### src/rtl/spec_txn_buffer_if.sv
// AXI3 write-address and write-data channels (no B channel) shared by the
// master-side and slave-side ports of the transaction buffer.
interface spec_txn_buffer_if #(
  parameter int ID_W   = 4,
  parameter int ADDR_W = 32,
  parameter int DATA_W = 32,
  parameter int USER_W = 2
);
  logic                awvalid;
  logic                awready;
  logic [ID_W-1:0]     awid;
  logic [ADDR_W-1:0]   awaddr;
  logic [7:0]          awlen;
  logic [2:0]          awsize;
  logic [1:0]          awburst;
  logic [USER_W-1:0]   awuser;
  logic                wvalid;
  logic                wready;
  logic [ID_W-1:0]     wid;
  logic [DATA_W-1:0]   wdata;
  logic [DATA_W/8-1:0] wstrb;
  logic                wlast;

  modport master (output awvalid, awid, awaddr, awlen, awsize, awburst, awuser,
                  output wvalid, wid, wdata, wstrb, wlast,
                  input  awready, wready);
  modport slave  (input  awvalid, awid, awaddr, awlen, awsize, awburst, awuser,
                  input  wvalid, wid, wdata, wstrb, wlast,
                  output awready, wready);
endinterface

### src/rtl/spec_txn_buffer.sv
// Stores special (DIVERT) and ID-colliding (unlucky) AXI3 write bursts in
// arrival order and replays each complete burst as one AW plus its W beats.
module spec_txn_buffer #(
  parameter int                DEPTH       = 4,
  parameter int                ID_W        = 4,
  parameter int                ADDR_W      = 32,
  parameter int                DATA_W      = 32,
  parameter int                USER_W      = 2,
  parameter int                MAX_BEATS   = 8,
  parameter logic [USER_W-1:0] DIVERT_CODE = USER_W'(1),
  parameter int                AFULL_TH    = 3,
  localparam int CW = $clog2(DEPTH+1),
  localparam int IW = $clog2(DEPTH),
  localparam int BW = (MAX_BEATS > 1) ? $clog2(MAX_BEATS) : 1,
  localparam int SW = DATA_W/8
) (
  input  logic          clk,
  input  logic          rst,
  spec_txn_buffer_if.slave  s,
  spec_txn_buffer_if.master m,
  input  logic          to_block,
  input  logic          proc_full,
  input  logic          proc_empty,
  input  logic          release_req,
  output logic          release_ack,
  output logic          unluck,
  output logic [CW-1:0] count,
  output logic          almost_full,
  output logic          len_err
);
  typedef struct packed {
    logic [ID_W-1:0]   id;
    logic [ADDR_W-1:0] addr;
    logic [7:0]        len;
    logic [2:0]        size;
    logic [1:0]        burst;
    logic [USER_W-1:0] user;
  } aw_t;

  typedef struct packed {
    logic                               vld;
    logic                               done;
    logic                               unl;
    logic [7:0]                         cur;
    aw_t                                aw;
    logic [MAX_BEATS-1:0][DATA_W-1:0]   data;
    logic [MAX_BEATS-1:0][SW-1:0]       strb;
  } slot_t;

  typedef enum logic [1:0] {ST_IDLE, ST_AW, ST_W} st_t;

  // slot 0 is always the oldest entry; valid slots are kept contiguous
  slot_t          slot_q [DEPTH];
  slot_t          slot_w [DEPTH];
  slot_t          slot_n [DEPTH];
  slot_t          new_slot;
  st_t            st_q, st_n;
  logic [IW-1:0]  sel_q, wr_idx, cand_idx;
  logic [7:0]     beat_q;
  logic [CW-1:0]  count_q, put_pos;
  logic           id_hit, divert, full, adm, w_fire, wr_hit, cand_hit, rel_hit, free;

  assign divert      = s.awuser == DIVERT_CODE;
  assign full        = count_q == CW'(DEPTH);
  assign len_err     = s.awvalid & (({1'b0, s.awlen} + 9'd1) > 9'(MAX_BEATS));
  assign unluck      = s.awvalid & ~divert & id_hit;
  assign s.awready   = ~full & ~to_block & ~proc_full & ~proc_empty & ~len_err & (divert | id_hit);
  assign adm         = s.awvalid & s.awready;
  assign s.wready    = s.wvalid & wr_hit;
  assign w_fire      = s.wvalid & s.wready;
  assign count       = count_q;
  assign almost_full = count_q >= CW'(AFULL_TH);
  assign release_ack = rel_hit;
  assign free        = (st_q == ST_W) & m.wready & (beat_q == slot_q[sel_q].aw.len);
  assign put_pos     = free ? count_q - CW'(1) : count_q;

  always_comb begin
    id_hit = 1'b0;
    for (int i = 0; i < DEPTH; i++)
      if (slot_q[i].vld && slot_q[i].aw.id == s.awid) id_hit = 1'b1;
  end

  // oldest open slot with a matching ID takes the beat; the slot under replay is excluded
  always_comb begin
    wr_hit = 1'b0;
    wr_idx = '0;
    for (int i = DEPTH-1; i >= 0; i--)
      if (slot_q[i].vld && !slot_q[i].done && slot_q[i].aw.id == s.wid &&
          !(st_q != ST_IDLE && sel_q == IW'(i))) begin
        wr_hit = 1'b1;
        wr_idx = IW'(i);
      end
  end

  always_comb begin
    logic older;
    older    = 1'b0;
    cand_hit = 1'b0;
    cand_idx = '0;
    rel_hit  = 1'b0;
    for (int i = DEPTH-1; i >= 0; i--) begin
      older = 1'b0;
      for (int j = 0; j < i; j++)
        if (slot_q[j].vld && slot_q[j].aw.id == slot_q[i].aw.id) older = 1'b1;
      if (slot_q[i].vld && slot_q[i].done && slot_q[i].unl && !older) begin
        cand_hit = 1'b1;
        cand_idx = IW'(i);
      end
    end
    if (!cand_hit && slot_q[0].vld && slot_q[0].done && release_req) begin
      cand_hit = 1'b1;
      rel_hit  = 1'b1;
    end
    if (st_q != ST_IDLE) begin
      cand_hit = 1'b0;
      rel_hit  = 1'b0;
    end
  end

  always_comb begin
    for (int i = 0; i < DEPTH; i++) slot_w[i] = slot_q[i];
    if (w_fire) begin
      if (slot_q[wr_idx].cur <= slot_q[wr_idx].aw.len) begin
        slot_w[wr_idx].data[slot_q[wr_idx].cur[BW-1:0]] = s.wdata;
        slot_w[wr_idx].strb[slot_q[wr_idx].cur[BW-1:0]] = s.wstrb;
      end
      if (slot_q[wr_idx].cur != 8'hFF) slot_w[wr_idx].cur = slot_q[wr_idx].cur + 8'd1;
      if (s.wlast) slot_w[wr_idx].done = 1'b1;
    end
  end

  always_comb begin
    new_slot          = '0;
    new_slot.vld      = 1'b1;
    new_slot.unl      = unluck;
    new_slot.aw.id    = s.awid;
    new_slot.aw.addr  = s.awaddr;
    new_slot.aw.len   = s.awlen;
    new_slot.aw.size  = s.awsize;
    new_slot.aw.burst = s.awburst;
    new_slot.aw.user  = s.awuser;
  end

  // compaction first, then the admitted descriptor lands behind the youngest survivor
  always_comb begin
    for (int i = 0; i < DEPTH; i++) begin
      slot_n[i] = slot_w[i];
      if (free && IW'(i) >= sel_q)
        slot_n[i] = (i == DEPTH-1) ? '0 : slot_w[(i+1) % DEPTH];
      if (adm && CW'(i) == put_pos) slot_n[i] = new_slot;
    end
  end

  always_ff @(posedge clk) begin
    if (rst) begin
      for (int i = 0; i < DEPTH; i++) slot_q[i] <= '0;
      count_q <= '0;
      sel_q   <= '0;
      beat_q  <= '0;
    end else begin
      for (int i = 0; i < DEPTH; i++) slot_q[i] <= slot_n[i];
      case ({adm, free})
        2'b10:   count_q <= count_q + CW'(1);
        2'b01:   count_q <= count_q - CW'(1);
        default: count_q <= count_q;
      endcase
      if (cand_hit) begin
        sel_q  <= cand_idx;
        beat_q <= '0;
      end else if (st_q == ST_W && m.wready) begin
        beat_q <= beat_q + 8'd1;
      end
    end
  end

  always_ff @(posedge clk) begin
    if (rst) st_q <= ST_IDLE;
    else     st_q <= st_n;
  end

  always_comb begin
    st_n = st_q;
    case (st_q)
      ST_IDLE: if (cand_hit) st_n = ST_AW;
      ST_AW:   if (m.awready) st_n = ST_W;
      ST_W:    if (free) st_n = ST_IDLE;
      default: st_n = ST_IDLE;
    endcase
  end

  always_comb begin
    m.awvalid = 1'b0;
    m.awid    = '0;
    m.awaddr  = '0;
    m.awlen   = '0;
    m.awsize  = '0;
    m.awburst = '0;
    m.awuser  = '0;
    m.wvalid  = 1'b0;
    m.wid     = '0;
    m.wdata   = '0;
    m.wstrb   = '0;
    m.wlast   = 1'b0;
    case (st_q)
      ST_AW: begin
        m.awvalid = 1'b1;
        m.awid    = slot_q[sel_q].aw.id;
        m.awaddr  = slot_q[sel_q].aw.addr;
        m.awlen   = slot_q[sel_q].aw.len;
        m.awsize  = slot_q[sel_q].aw.size;
        m.awburst = slot_q[sel_q].aw.burst;
        m.awuser  = slot_q[sel_q].aw.user;
      end
      ST_W: begin
        m.wvalid = 1'b1;
        m.wid    = slot_q[sel_q].aw.id;
        m.wdata  = slot_q[sel_q].data[beat_q[BW-1:0]];
        m.wstrb  = slot_q[sel_q].strb[beat_q[BW-1:0]];
        m.wlast  = beat_q == slot_q[sel_q].aw.len;
      end
      default: ;
    endcase
  end
endmodule
### src/flat_wrapper.sv
// flat-port wrapper written by rule: the top's interface ports become plain ports
module spec_txn_buffer_flat 
#(
  parameter int                DEPTH       = 4,
  parameter int                ID_W        = 4,
  parameter int                ADDR_W      = 32,
  parameter int                DATA_W      = 32,
  parameter int                USER_W      = 2,
  parameter int                MAX_BEATS   = 8,
  parameter logic [USER_W-1:0] DIVERT_CODE = USER_W'(1),
  parameter int                AFULL_TH    = 3,
  localparam int CW = $clog2(DEPTH+1),
  localparam int IW = $clog2(DEPTH),
  localparam int BW = (MAX_BEATS > 1) ? $clog2(MAX_BEATS) : 1,
  localparam int SW = DATA_W/8
)
  (clk, rst, to_block, proc_full, proc_empty, release_req, release_ack, unluck, count, almost_full, len_err, s_awvalid, s_awid, s_awaddr, s_awlen, s_awsize, s_awburst, s_awuser, s_wvalid, s_wid, s_wdata, s_wstrb, s_wlast, s_awready, s_wready, m_awvalid, m_awid, m_awaddr, m_awlen, m_awsize, m_awburst, m_awuser, m_wvalid, m_wid, m_wdata, m_wstrb, m_wlast, m_awready, m_wready);
  spec_txn_buffer_if #(.ID_W(ID_W), .ADDR_W(ADDR_W), .DATA_W(DATA_W), .USER_W(USER_W)) s_i ();
  spec_txn_buffer_if #(.ID_W(ID_W), .ADDR_W(ADDR_W), .DATA_W(DATA_W), .USER_W(USER_W)) m_i ();
  input  logic clk;
  input  logic rst;
  input  logic to_block;
  input  logic proc_full;
  input  logic proc_empty;
  input  logic release_req;
  output logic release_ack;
  output logic unluck;
  output logic [CW-1:0] count;
  output logic almost_full;
  output logic len_err;
  input wire logic [$bits(s_i.awvalid)-1:0] s_awvalid;
  input wire logic [$bits(s_i.awid)-1:0] s_awid;
  input wire logic [$bits(s_i.awaddr)-1:0] s_awaddr;
  input wire logic [$bits(s_i.awlen)-1:0] s_awlen;
  input wire logic [$bits(s_i.awsize)-1:0] s_awsize;
  input wire logic [$bits(s_i.awburst)-1:0] s_awburst;
  input wire logic [$bits(s_i.awuser)-1:0] s_awuser;
  input wire logic [$bits(s_i.wvalid)-1:0] s_wvalid;
  input wire logic [$bits(s_i.wid)-1:0] s_wid;
  input wire logic [$bits(s_i.wdata)-1:0] s_wdata;
  input wire logic [$bits(s_i.wstrb)-1:0] s_wstrb;
  input wire logic [$bits(s_i.wlast)-1:0] s_wlast;
  output wire logic [$bits(s_i.awready)-1:0] s_awready;
  output wire logic [$bits(s_i.wready)-1:0] s_wready;
  output wire logic [$bits(m_i.awvalid)-1:0] m_awvalid;
  output wire logic [$bits(m_i.awid)-1:0] m_awid;
  output wire logic [$bits(m_i.awaddr)-1:0] m_awaddr;
  output wire logic [$bits(m_i.awlen)-1:0] m_awlen;
  output wire logic [$bits(m_i.awsize)-1:0] m_awsize;
  output wire logic [$bits(m_i.awburst)-1:0] m_awburst;
  output wire logic [$bits(m_i.awuser)-1:0] m_awuser;
  output wire logic [$bits(m_i.wvalid)-1:0] m_wvalid;
  output wire logic [$bits(m_i.wid)-1:0] m_wid;
  output wire logic [$bits(m_i.wdata)-1:0] m_wdata;
  output wire logic [$bits(m_i.wstrb)-1:0] m_wstrb;
  output wire logic [$bits(m_i.wlast)-1:0] m_wlast;
  input wire logic [$bits(m_i.awready)-1:0] m_awready;
  input wire logic [$bits(m_i.wready)-1:0] m_wready;
  assign s_i.awvalid = s_awvalid;
  assign s_i.awid = s_awid;
  assign s_i.awaddr = s_awaddr;
  assign s_i.awlen = s_awlen;
  assign s_i.awsize = s_awsize;
  assign s_i.awburst = s_awburst;
  assign s_i.awuser = s_awuser;
  assign s_i.wvalid = s_wvalid;
  assign s_i.wid = s_wid;
  assign s_i.wdata = s_wdata;
  assign s_i.wstrb = s_wstrb;
  assign s_i.wlast = s_wlast;
  assign s_awready = s_i.awready;
  assign s_wready = s_i.wready;
  assign m_awvalid = m_i.awvalid;
  assign m_awid = m_i.awid;
  assign m_awaddr = m_i.awaddr;
  assign m_awlen = m_i.awlen;
  assign m_awsize = m_i.awsize;
  assign m_awburst = m_i.awburst;
  assign m_awuser = m_i.awuser;
  assign m_wvalid = m_i.wvalid;
  assign m_wid = m_i.wid;
  assign m_wdata = m_i.wdata;
  assign m_wstrb = m_i.wstrb;
  assign m_wlast = m_i.wlast;
  assign m_i.awready = m_awready;
  assign m_i.wready = m_wready;
  spec_txn_buffer #(.DEPTH(DEPTH), .ID_W(ID_W), .ADDR_W(ADDR_W), .DATA_W(DATA_W), .USER_W(USER_W), .MAX_BEATS(MAX_BEATS), .DIVERT_CODE(DIVERT_CODE), .AFULL_TH(AFULL_TH)) u_core (.clk(clk), .rst(rst), .s(s_i), .m(m_i), .to_block(to_block), .proc_full(proc_full), .proc_empty(proc_empty), .release_req(release_req), .release_ack(release_ack), .unluck(unluck), .count(count), .almost_full(almost_full), .len_err(len_err));
endmodule
### config.mk
export PLATFORM = asap7
export DESIGN_NAME = spec_txn_buffer_flat
export DESIGN_NICKNAME = d
export VERILOG_FILES = /design/src/rtl/spec_txn_buffer_if.sv /design/src/rtl/spec_txn_buffer.sv /design/src/flat_wrapper.sv
export SDC_FILE = /design/constraint.sdc
export NUM_CORES = 2
export LEC_CHECK = 0
export ABC_AREA = 1
export BUFFER_PORTS_ARGS = -buffer_cell BUFx4_ASAP7_75t_R
export CAP_MARGIN = 20
export CORE_AREA = 2 2 59.6 59.8
export CORNER = TC
export DETAILED_ROUTE_END_ITERATION = 10
export DIE_AREA = 0 0 61.6 61.8
export PLACE_DENSITY = 0.69
export RECOVER_POWER = 25
export SLEW_MARGIN = 25
export SYNTH_ARGS = -nofsm -noshare
export SYNTH_HDL_FRONTEND = slang
export SYNTH_SLANG_ARGS = --single-unit
### constraint.sdc
# times in ps, capacitances in fF
create_clock -name clk -period 1475 [get_ports clk]
set_clock_uncertainty 15 [all_clocks]
set_input_delay 73.75 -clock clk [delete_from_list [all_inputs] [get_ports clk]]
set_output_delay 73.75 -clock clk [all_outputs]
set_load 0.5 [all_outputs]
Yosys cells after proc, flatten, opt, wreduce, memory -nomap -nowiden --
Memories as Yosys holds them, arrays and structs flattened. A register that Yosys moved wholly into a read port is not among the register bits. Index checks and enable logic that the tools add are counted.
Storage, ports and cells: latch bits 0, bits in read-only memories 0, register bits 15, output and inout bits 103, word-level logic and storage cells 237, memories 1, memory bits (writable) 1400, bits of input ports 102
Cells by class: mux-type cells 91, bitwise operators 25, $lt $le $gt $ge 11, equality and inequality tests 31, div/mod/pow operators 0, reduce and logical (&&, ||, !) cells 69, multipliers 0, shifts and indexed selects 0, add/subtract/negate cells 5
Memory list:
- u_core.slot_q | words 4, width 350, read ports 6, clocked after memory_dff 1, write ports 4, line spec_txn_buffer.sv:53 | slot_t slot_q [DEPTH];
Operator list (count):
- 1400-bit two-way mux | 6
- 1400-bit bitwise mux | 4
- 350-bit two-way mux | 12
- 350-bit demux with 2-bit select | 4
- 349-bit two-way mux | 1
- 347-bit two-way mux | 1
- 288-bit two-way mux | 1
- 32-bit two-way mux | 5
- 32-bit binary-select mux with 3-bit select | 1
- 32-bit demux with 3-bit select | 1
- 4-bit equality test | 14
- 1-bit logical AND | 50
- 2-bit two-way mux | 15
- 1-bit two-way mux | 28
- 4-bit two-way mux | 5
- 8-bit by 1-bit adder with 8-bit output (second input constant) | 2
- 1-bit bitwise AND | 13
- 4-bit binary-select mux with 3-bit select | 1
- 4-bit demux with 3-bit select | 1
- 1-bit logical NOT | 12
- 8-bit by 1-bit adder with 9-bit output (second input constant) | 1
- 9-bit by 4-bit > comparator with 1-bit output (second input constant) | 1
- 2-bit by 1-bit equality test with 1-bit output (second input constant) | 4
- 2-bit equality test (second input constant) | 4
- 29 further kinds | 45

Longest topological paths before layout --
An unclocked memory read counts as a cell.
word-level depth 29, gate-level depth with buffers 24, mapped depth without buffers 21

Worst setup path after synthesis --
Ideal clock, no wire load.
path kind input port to flip-flop, from in s_wid[1], to mem u_core.slot_q[0][166] (netlist bit), stages 21, slack 878.9 ps, buffers on the path 3, data required time 1438.5 ps, setup time 21.5 ps, arrival 559.6 ps, cell sequence BUFx3 XOR2x1 AND3x1 NAND2x2 NAND2x2 NOR2x2 INVx4 OAI21x1 OAI21x1 INVx3 NAND2x1 NAND2x1 NOR2x2 INVx2 NAND2x2 BUFx6f NOR2x2 NOR2x2 BUFx4f AOI22x1 AOI21x1
RTL lines:
- start: declaration | line flat_wrapper.sv:39 | input wire logic [$bits(s_i.wid)-1:0] s_wid;
- end: declaration | line spec_txn_buffer.sv:53

==> results.tsv <==
stage	metric	value	unit
route	route.detailed.drc	0	
pwr	power	2.35	mW
global_route	grt_max_degree	121	
critical_path	reg2regPathDepth	19	
clocking	cts_root_buffer	BUFx16f	
critical_path	crit_type	reg -> reg	
route	vias	124000	
synthesis	yosysSeqAreaShare	27.5	%
global_route	grt_use_total	15.2	%
global_route	gr-usage-m4	5.40	%
global_route	grt_overflow	0	
timing	relSlewSlack	-61.6	%
synthesis	ys_types	44	
synthesis	ys_ff_latch	1397	
min_path	hold_class	in -> reg	
pwr	switching_share	22.5	%
timing	final_max_slew_viol_count	519	
die	die_w	61.6	um
synthesis	ys_top_cells_by_count	2,260 x AOI21x1, 1,682 x OAI21x1, 1,459 x AO21x1, 1,397 x DFFHQNx1, 1,366 x NOR2x1	
global_route	use_m3	32.1	%
timing	min_period_over_period	82.8	%
placed_design	dp_cells	11900	
clocking	cts.clk_slew.worst_paths	19	ps
critical_path	worstPathMaxFanout	94	
route	antenna_left	0	
die	die_area	3810	um^2
flow_run	drv_cap	2	
timing	finalSetupTns	0	ps
die	core	3310	um^2
die	die_height	61.8	um
min_path	hold_end	u_core.slot_q[3][250]	
critical_path	cpMaxStageDelayCell	INVx1	
placed_design	globalplace.congestion	0.600	
global_route	grt_pass1_vias	109000	
synthesis	synth_warnings	1	
synthesis	synthArstFlopShare	0	%
route	drtIter0Drc	2157	
status	outcome	finished, violations left	
pwr	p_seq_share	47.9	%
route	routed_wl	50400	um
timing	timing.final.hold_violations	0	
final_layout	drive_above_1_share	12.3	%
final_layout	final_nets	11700	
timing	tightest_slew	517	ps
die	std_cell_rows	213	
critical_path	critPathArrivalTime	1291	ps
pwr	comb_power_share	4.2	%
route	firstDrtPassIters	6	
timing	setup_viol	0	
final_layout	fillers	15600	
pwr	p_leak	1530	nW
clocking	cts_tree	done	
critical_path	rrSetupSlack	254	ps
global_route	grt_pass1_wl	70600	um
route	viasPerCell	10.1	
placed_design	hpwl	28500	um
synthesis	ys.flop_type	DFFHQNx1	
pwr	switching_power	528	uW
synthesis	yosys.area.top_type	DFFHQNx1	
timing	fmax	819	MHz
critical_path	timing.rr.end	u_core.slot_q[0][200]	
critical_path	cp-end-kind	flip-flop	
clocking	clk_latency	110	ps
timing	period_minus_slack	1221	ps
pwr	pwr-share-clk	47.9	%
global_route	grt_use_m2	31.7	%
critical_path	cpLargestDelayFamily	buffers and inverters	
placed_design	placed_cell_area	1450	um^2
critical_path	critPathMaxStageDelay	145	ps
final_layout	stdcell_count	12300	
timing	rsz0062_at_grt	no	
synthesis	yosys.area.top_type_share	27.5	%
synthesis	netlist_instances	12100	
route	routedWlPerCell	4.10	um
synthesis	synth_area_leaders	DFFHQNx1 27%, AOI21x1 18%, OAI21x1 13%	
synthesis	synth_area	1480	um^2
final_layout	antenna_cells	0	
pwr	pwr_density_cell	1540	nW/um^2
critical_path	critPathRequiredTime	1544	ps
clocking	cts.sinks	1397	
min_path	hold_depth	4	
clocking	cts_max_level	3	
synthesis	yosysMostFrequentCell	AOI21x1	
pwr	max-vdd-ir-drop	1.18	mV
die	ios	205	
pwr	p_int	1.82	mW
final_layout	syn_to_final_growth	3.03	%
clocking	cts_made_buffers	84	
synthesis	syn_area_per_cell	0.122	um^2
min_path	worstHoldStart	s_wdata[26]	
global_route	busiest_layer	M3	
final_layout	stdcell_area	1530	um^2
critical_path	cp_num_buf_inv	8	
clocking	cts_buffer_depth	3	
die	initial_utilization	44.9	%
critical_path	path_cells	INVx1, BUFx2, AO21x1, AO21x1, AND2x2, INVx1, OA211x2, NAND2x1, NOR2x1, BUFx2, NAND2x1, OAI21x1, NAND2x1, BUFx10, NAND2x1, BUFx4, BUFx2, BUFx24, AOI21x1	
placed_design	numPortBuffers	199	
status	violations	max-capacitance violations, max-slew violations	
critical_path	cp_common_cell	NAND2x1	
critical_path	setup.worst_path.start_class	flip-flop	
## kinds of logic after synthesis
group	Yosys count	synth area share (%)
other cells	1	0.00295
buf+inv	1772	8.18
flops	1397	27.5
xor+xnor	73	0.797
compound gates	5883	43.5
simple gates	2997	20.0
## per-stage QoR
stage / util, % / worst slack (ps) / hold WS, ps
floorplan: - / 879 / 37.2
global placement: 43.8 / 534 / 38.4
detailed placement: 44.0 / 525 / 39.0
CTS: 45.8 / 519 / 0.167
global route: 46.2 / 249 / 10.9
finish: 46.2 / 254 / 20.9
## placed cells by master (no fill, tap or decap), types with 134 or more instances in the layout
| master | instances |
|---|---|
| AND4x1 | 413 |
| BUFx3 | 134 |
| AOI21x1 | 2260 |
| BUFx2 | 240 |
| DFFHQNx1 | 1393 |
| NAND2x1 | 478 |
| BUFx4 | 199 |
| AND2x2 | 202 |
| OA21x2 | 245 |
| NOR2x1 | 1366 |
| AO21x1 | 1457 |
| OAI21x1 | 1682 |
| NOR3x1 | 349 |
| INVx1 | 452 |
## power by group through the flow
stage               Combinational (mW)  Sequential (mW)  Clock, mW
floorplan                       0.0644             1.16          0
global placement                0.0859             1.16          0
detailed placement              0.0859             1.16          0
CTS                             0.0952             1.13       1.11
global route                    0.0998             1.12       1.15
finish                          0.0987             1.12       1.13
## worst reg2reg max path: cells and delay by family, from the launching register on
kind,cells,stage delay (ps)
AO/OA/AOI/OAI,5,196
buffers and inverters,8,650
flip-flops,1,75
AND/OR/NAND/NOR,6,262
## worst max-delay path by stage
| stage | startpoint | end | slack [ps] | cells after the start |
|---|---|---|---|---|
| 2_1_floorplan | s_wid[1] | u_core.slot_q[0][166] | 879 | 21 |
| 3_3_place_gp | s_wid[1] | u_core.slot_q[1][135] | 534 | 20 |
| 3_5_place_dp | s_wid[1] | u_core.slot_q[2][135] | 525 | 20 |
| 4_1_cts | u_core.slot_q[2][335] | u_core.slot_q[2][140] | 519 | 18 |
| 5_1_grt | flip-flop | u_core.slot_q[0][201] | 249 | 19 |
| 6_report | flip-flop | u_core.slot_q[0][200] | 254 | 19 |
## metal layers
metal	vias to the layer above	wire [um]
M1	41200	-
M4	1539	8510
M2	68700	14700
M6	18	54
M7	-	22
M5	57	2390
M3	12200	24700
## final cells by class
cell class,count,area (um^2),share of cell area (%)
Timing Repair Buffer,688,78.8,5.16
Inverter,474,21.3,1.40
Tie cell,5,0.219,0.0143
Tap cell,641,18.7,1.22
Sequential cell,1397,407,26.7
Clock inverter,16,2.84,0.186
Clock buffer,135,44.4,2.90
Multi-Input combinational cell,8953,955,62.5
## timing repair
item / 4_1_cts / 5_1_grt
setup buffers: 0 / 0
setup endpoints to repair: 0 / 0
endpoints found under the hold margin: 400 / 0
hold buffers: 193 / 0
resized for setup: 0 / 0
## registers in the layout, indices dropped and copies added (netlist names), named ones only
register	cells
u_core.beat_q	8
u_core.slot_q	1380
u_core.count	3
u_core.sel_q	2
u_core.st_q	2
No activity file was read; power rests on OpenSTA's default activity.
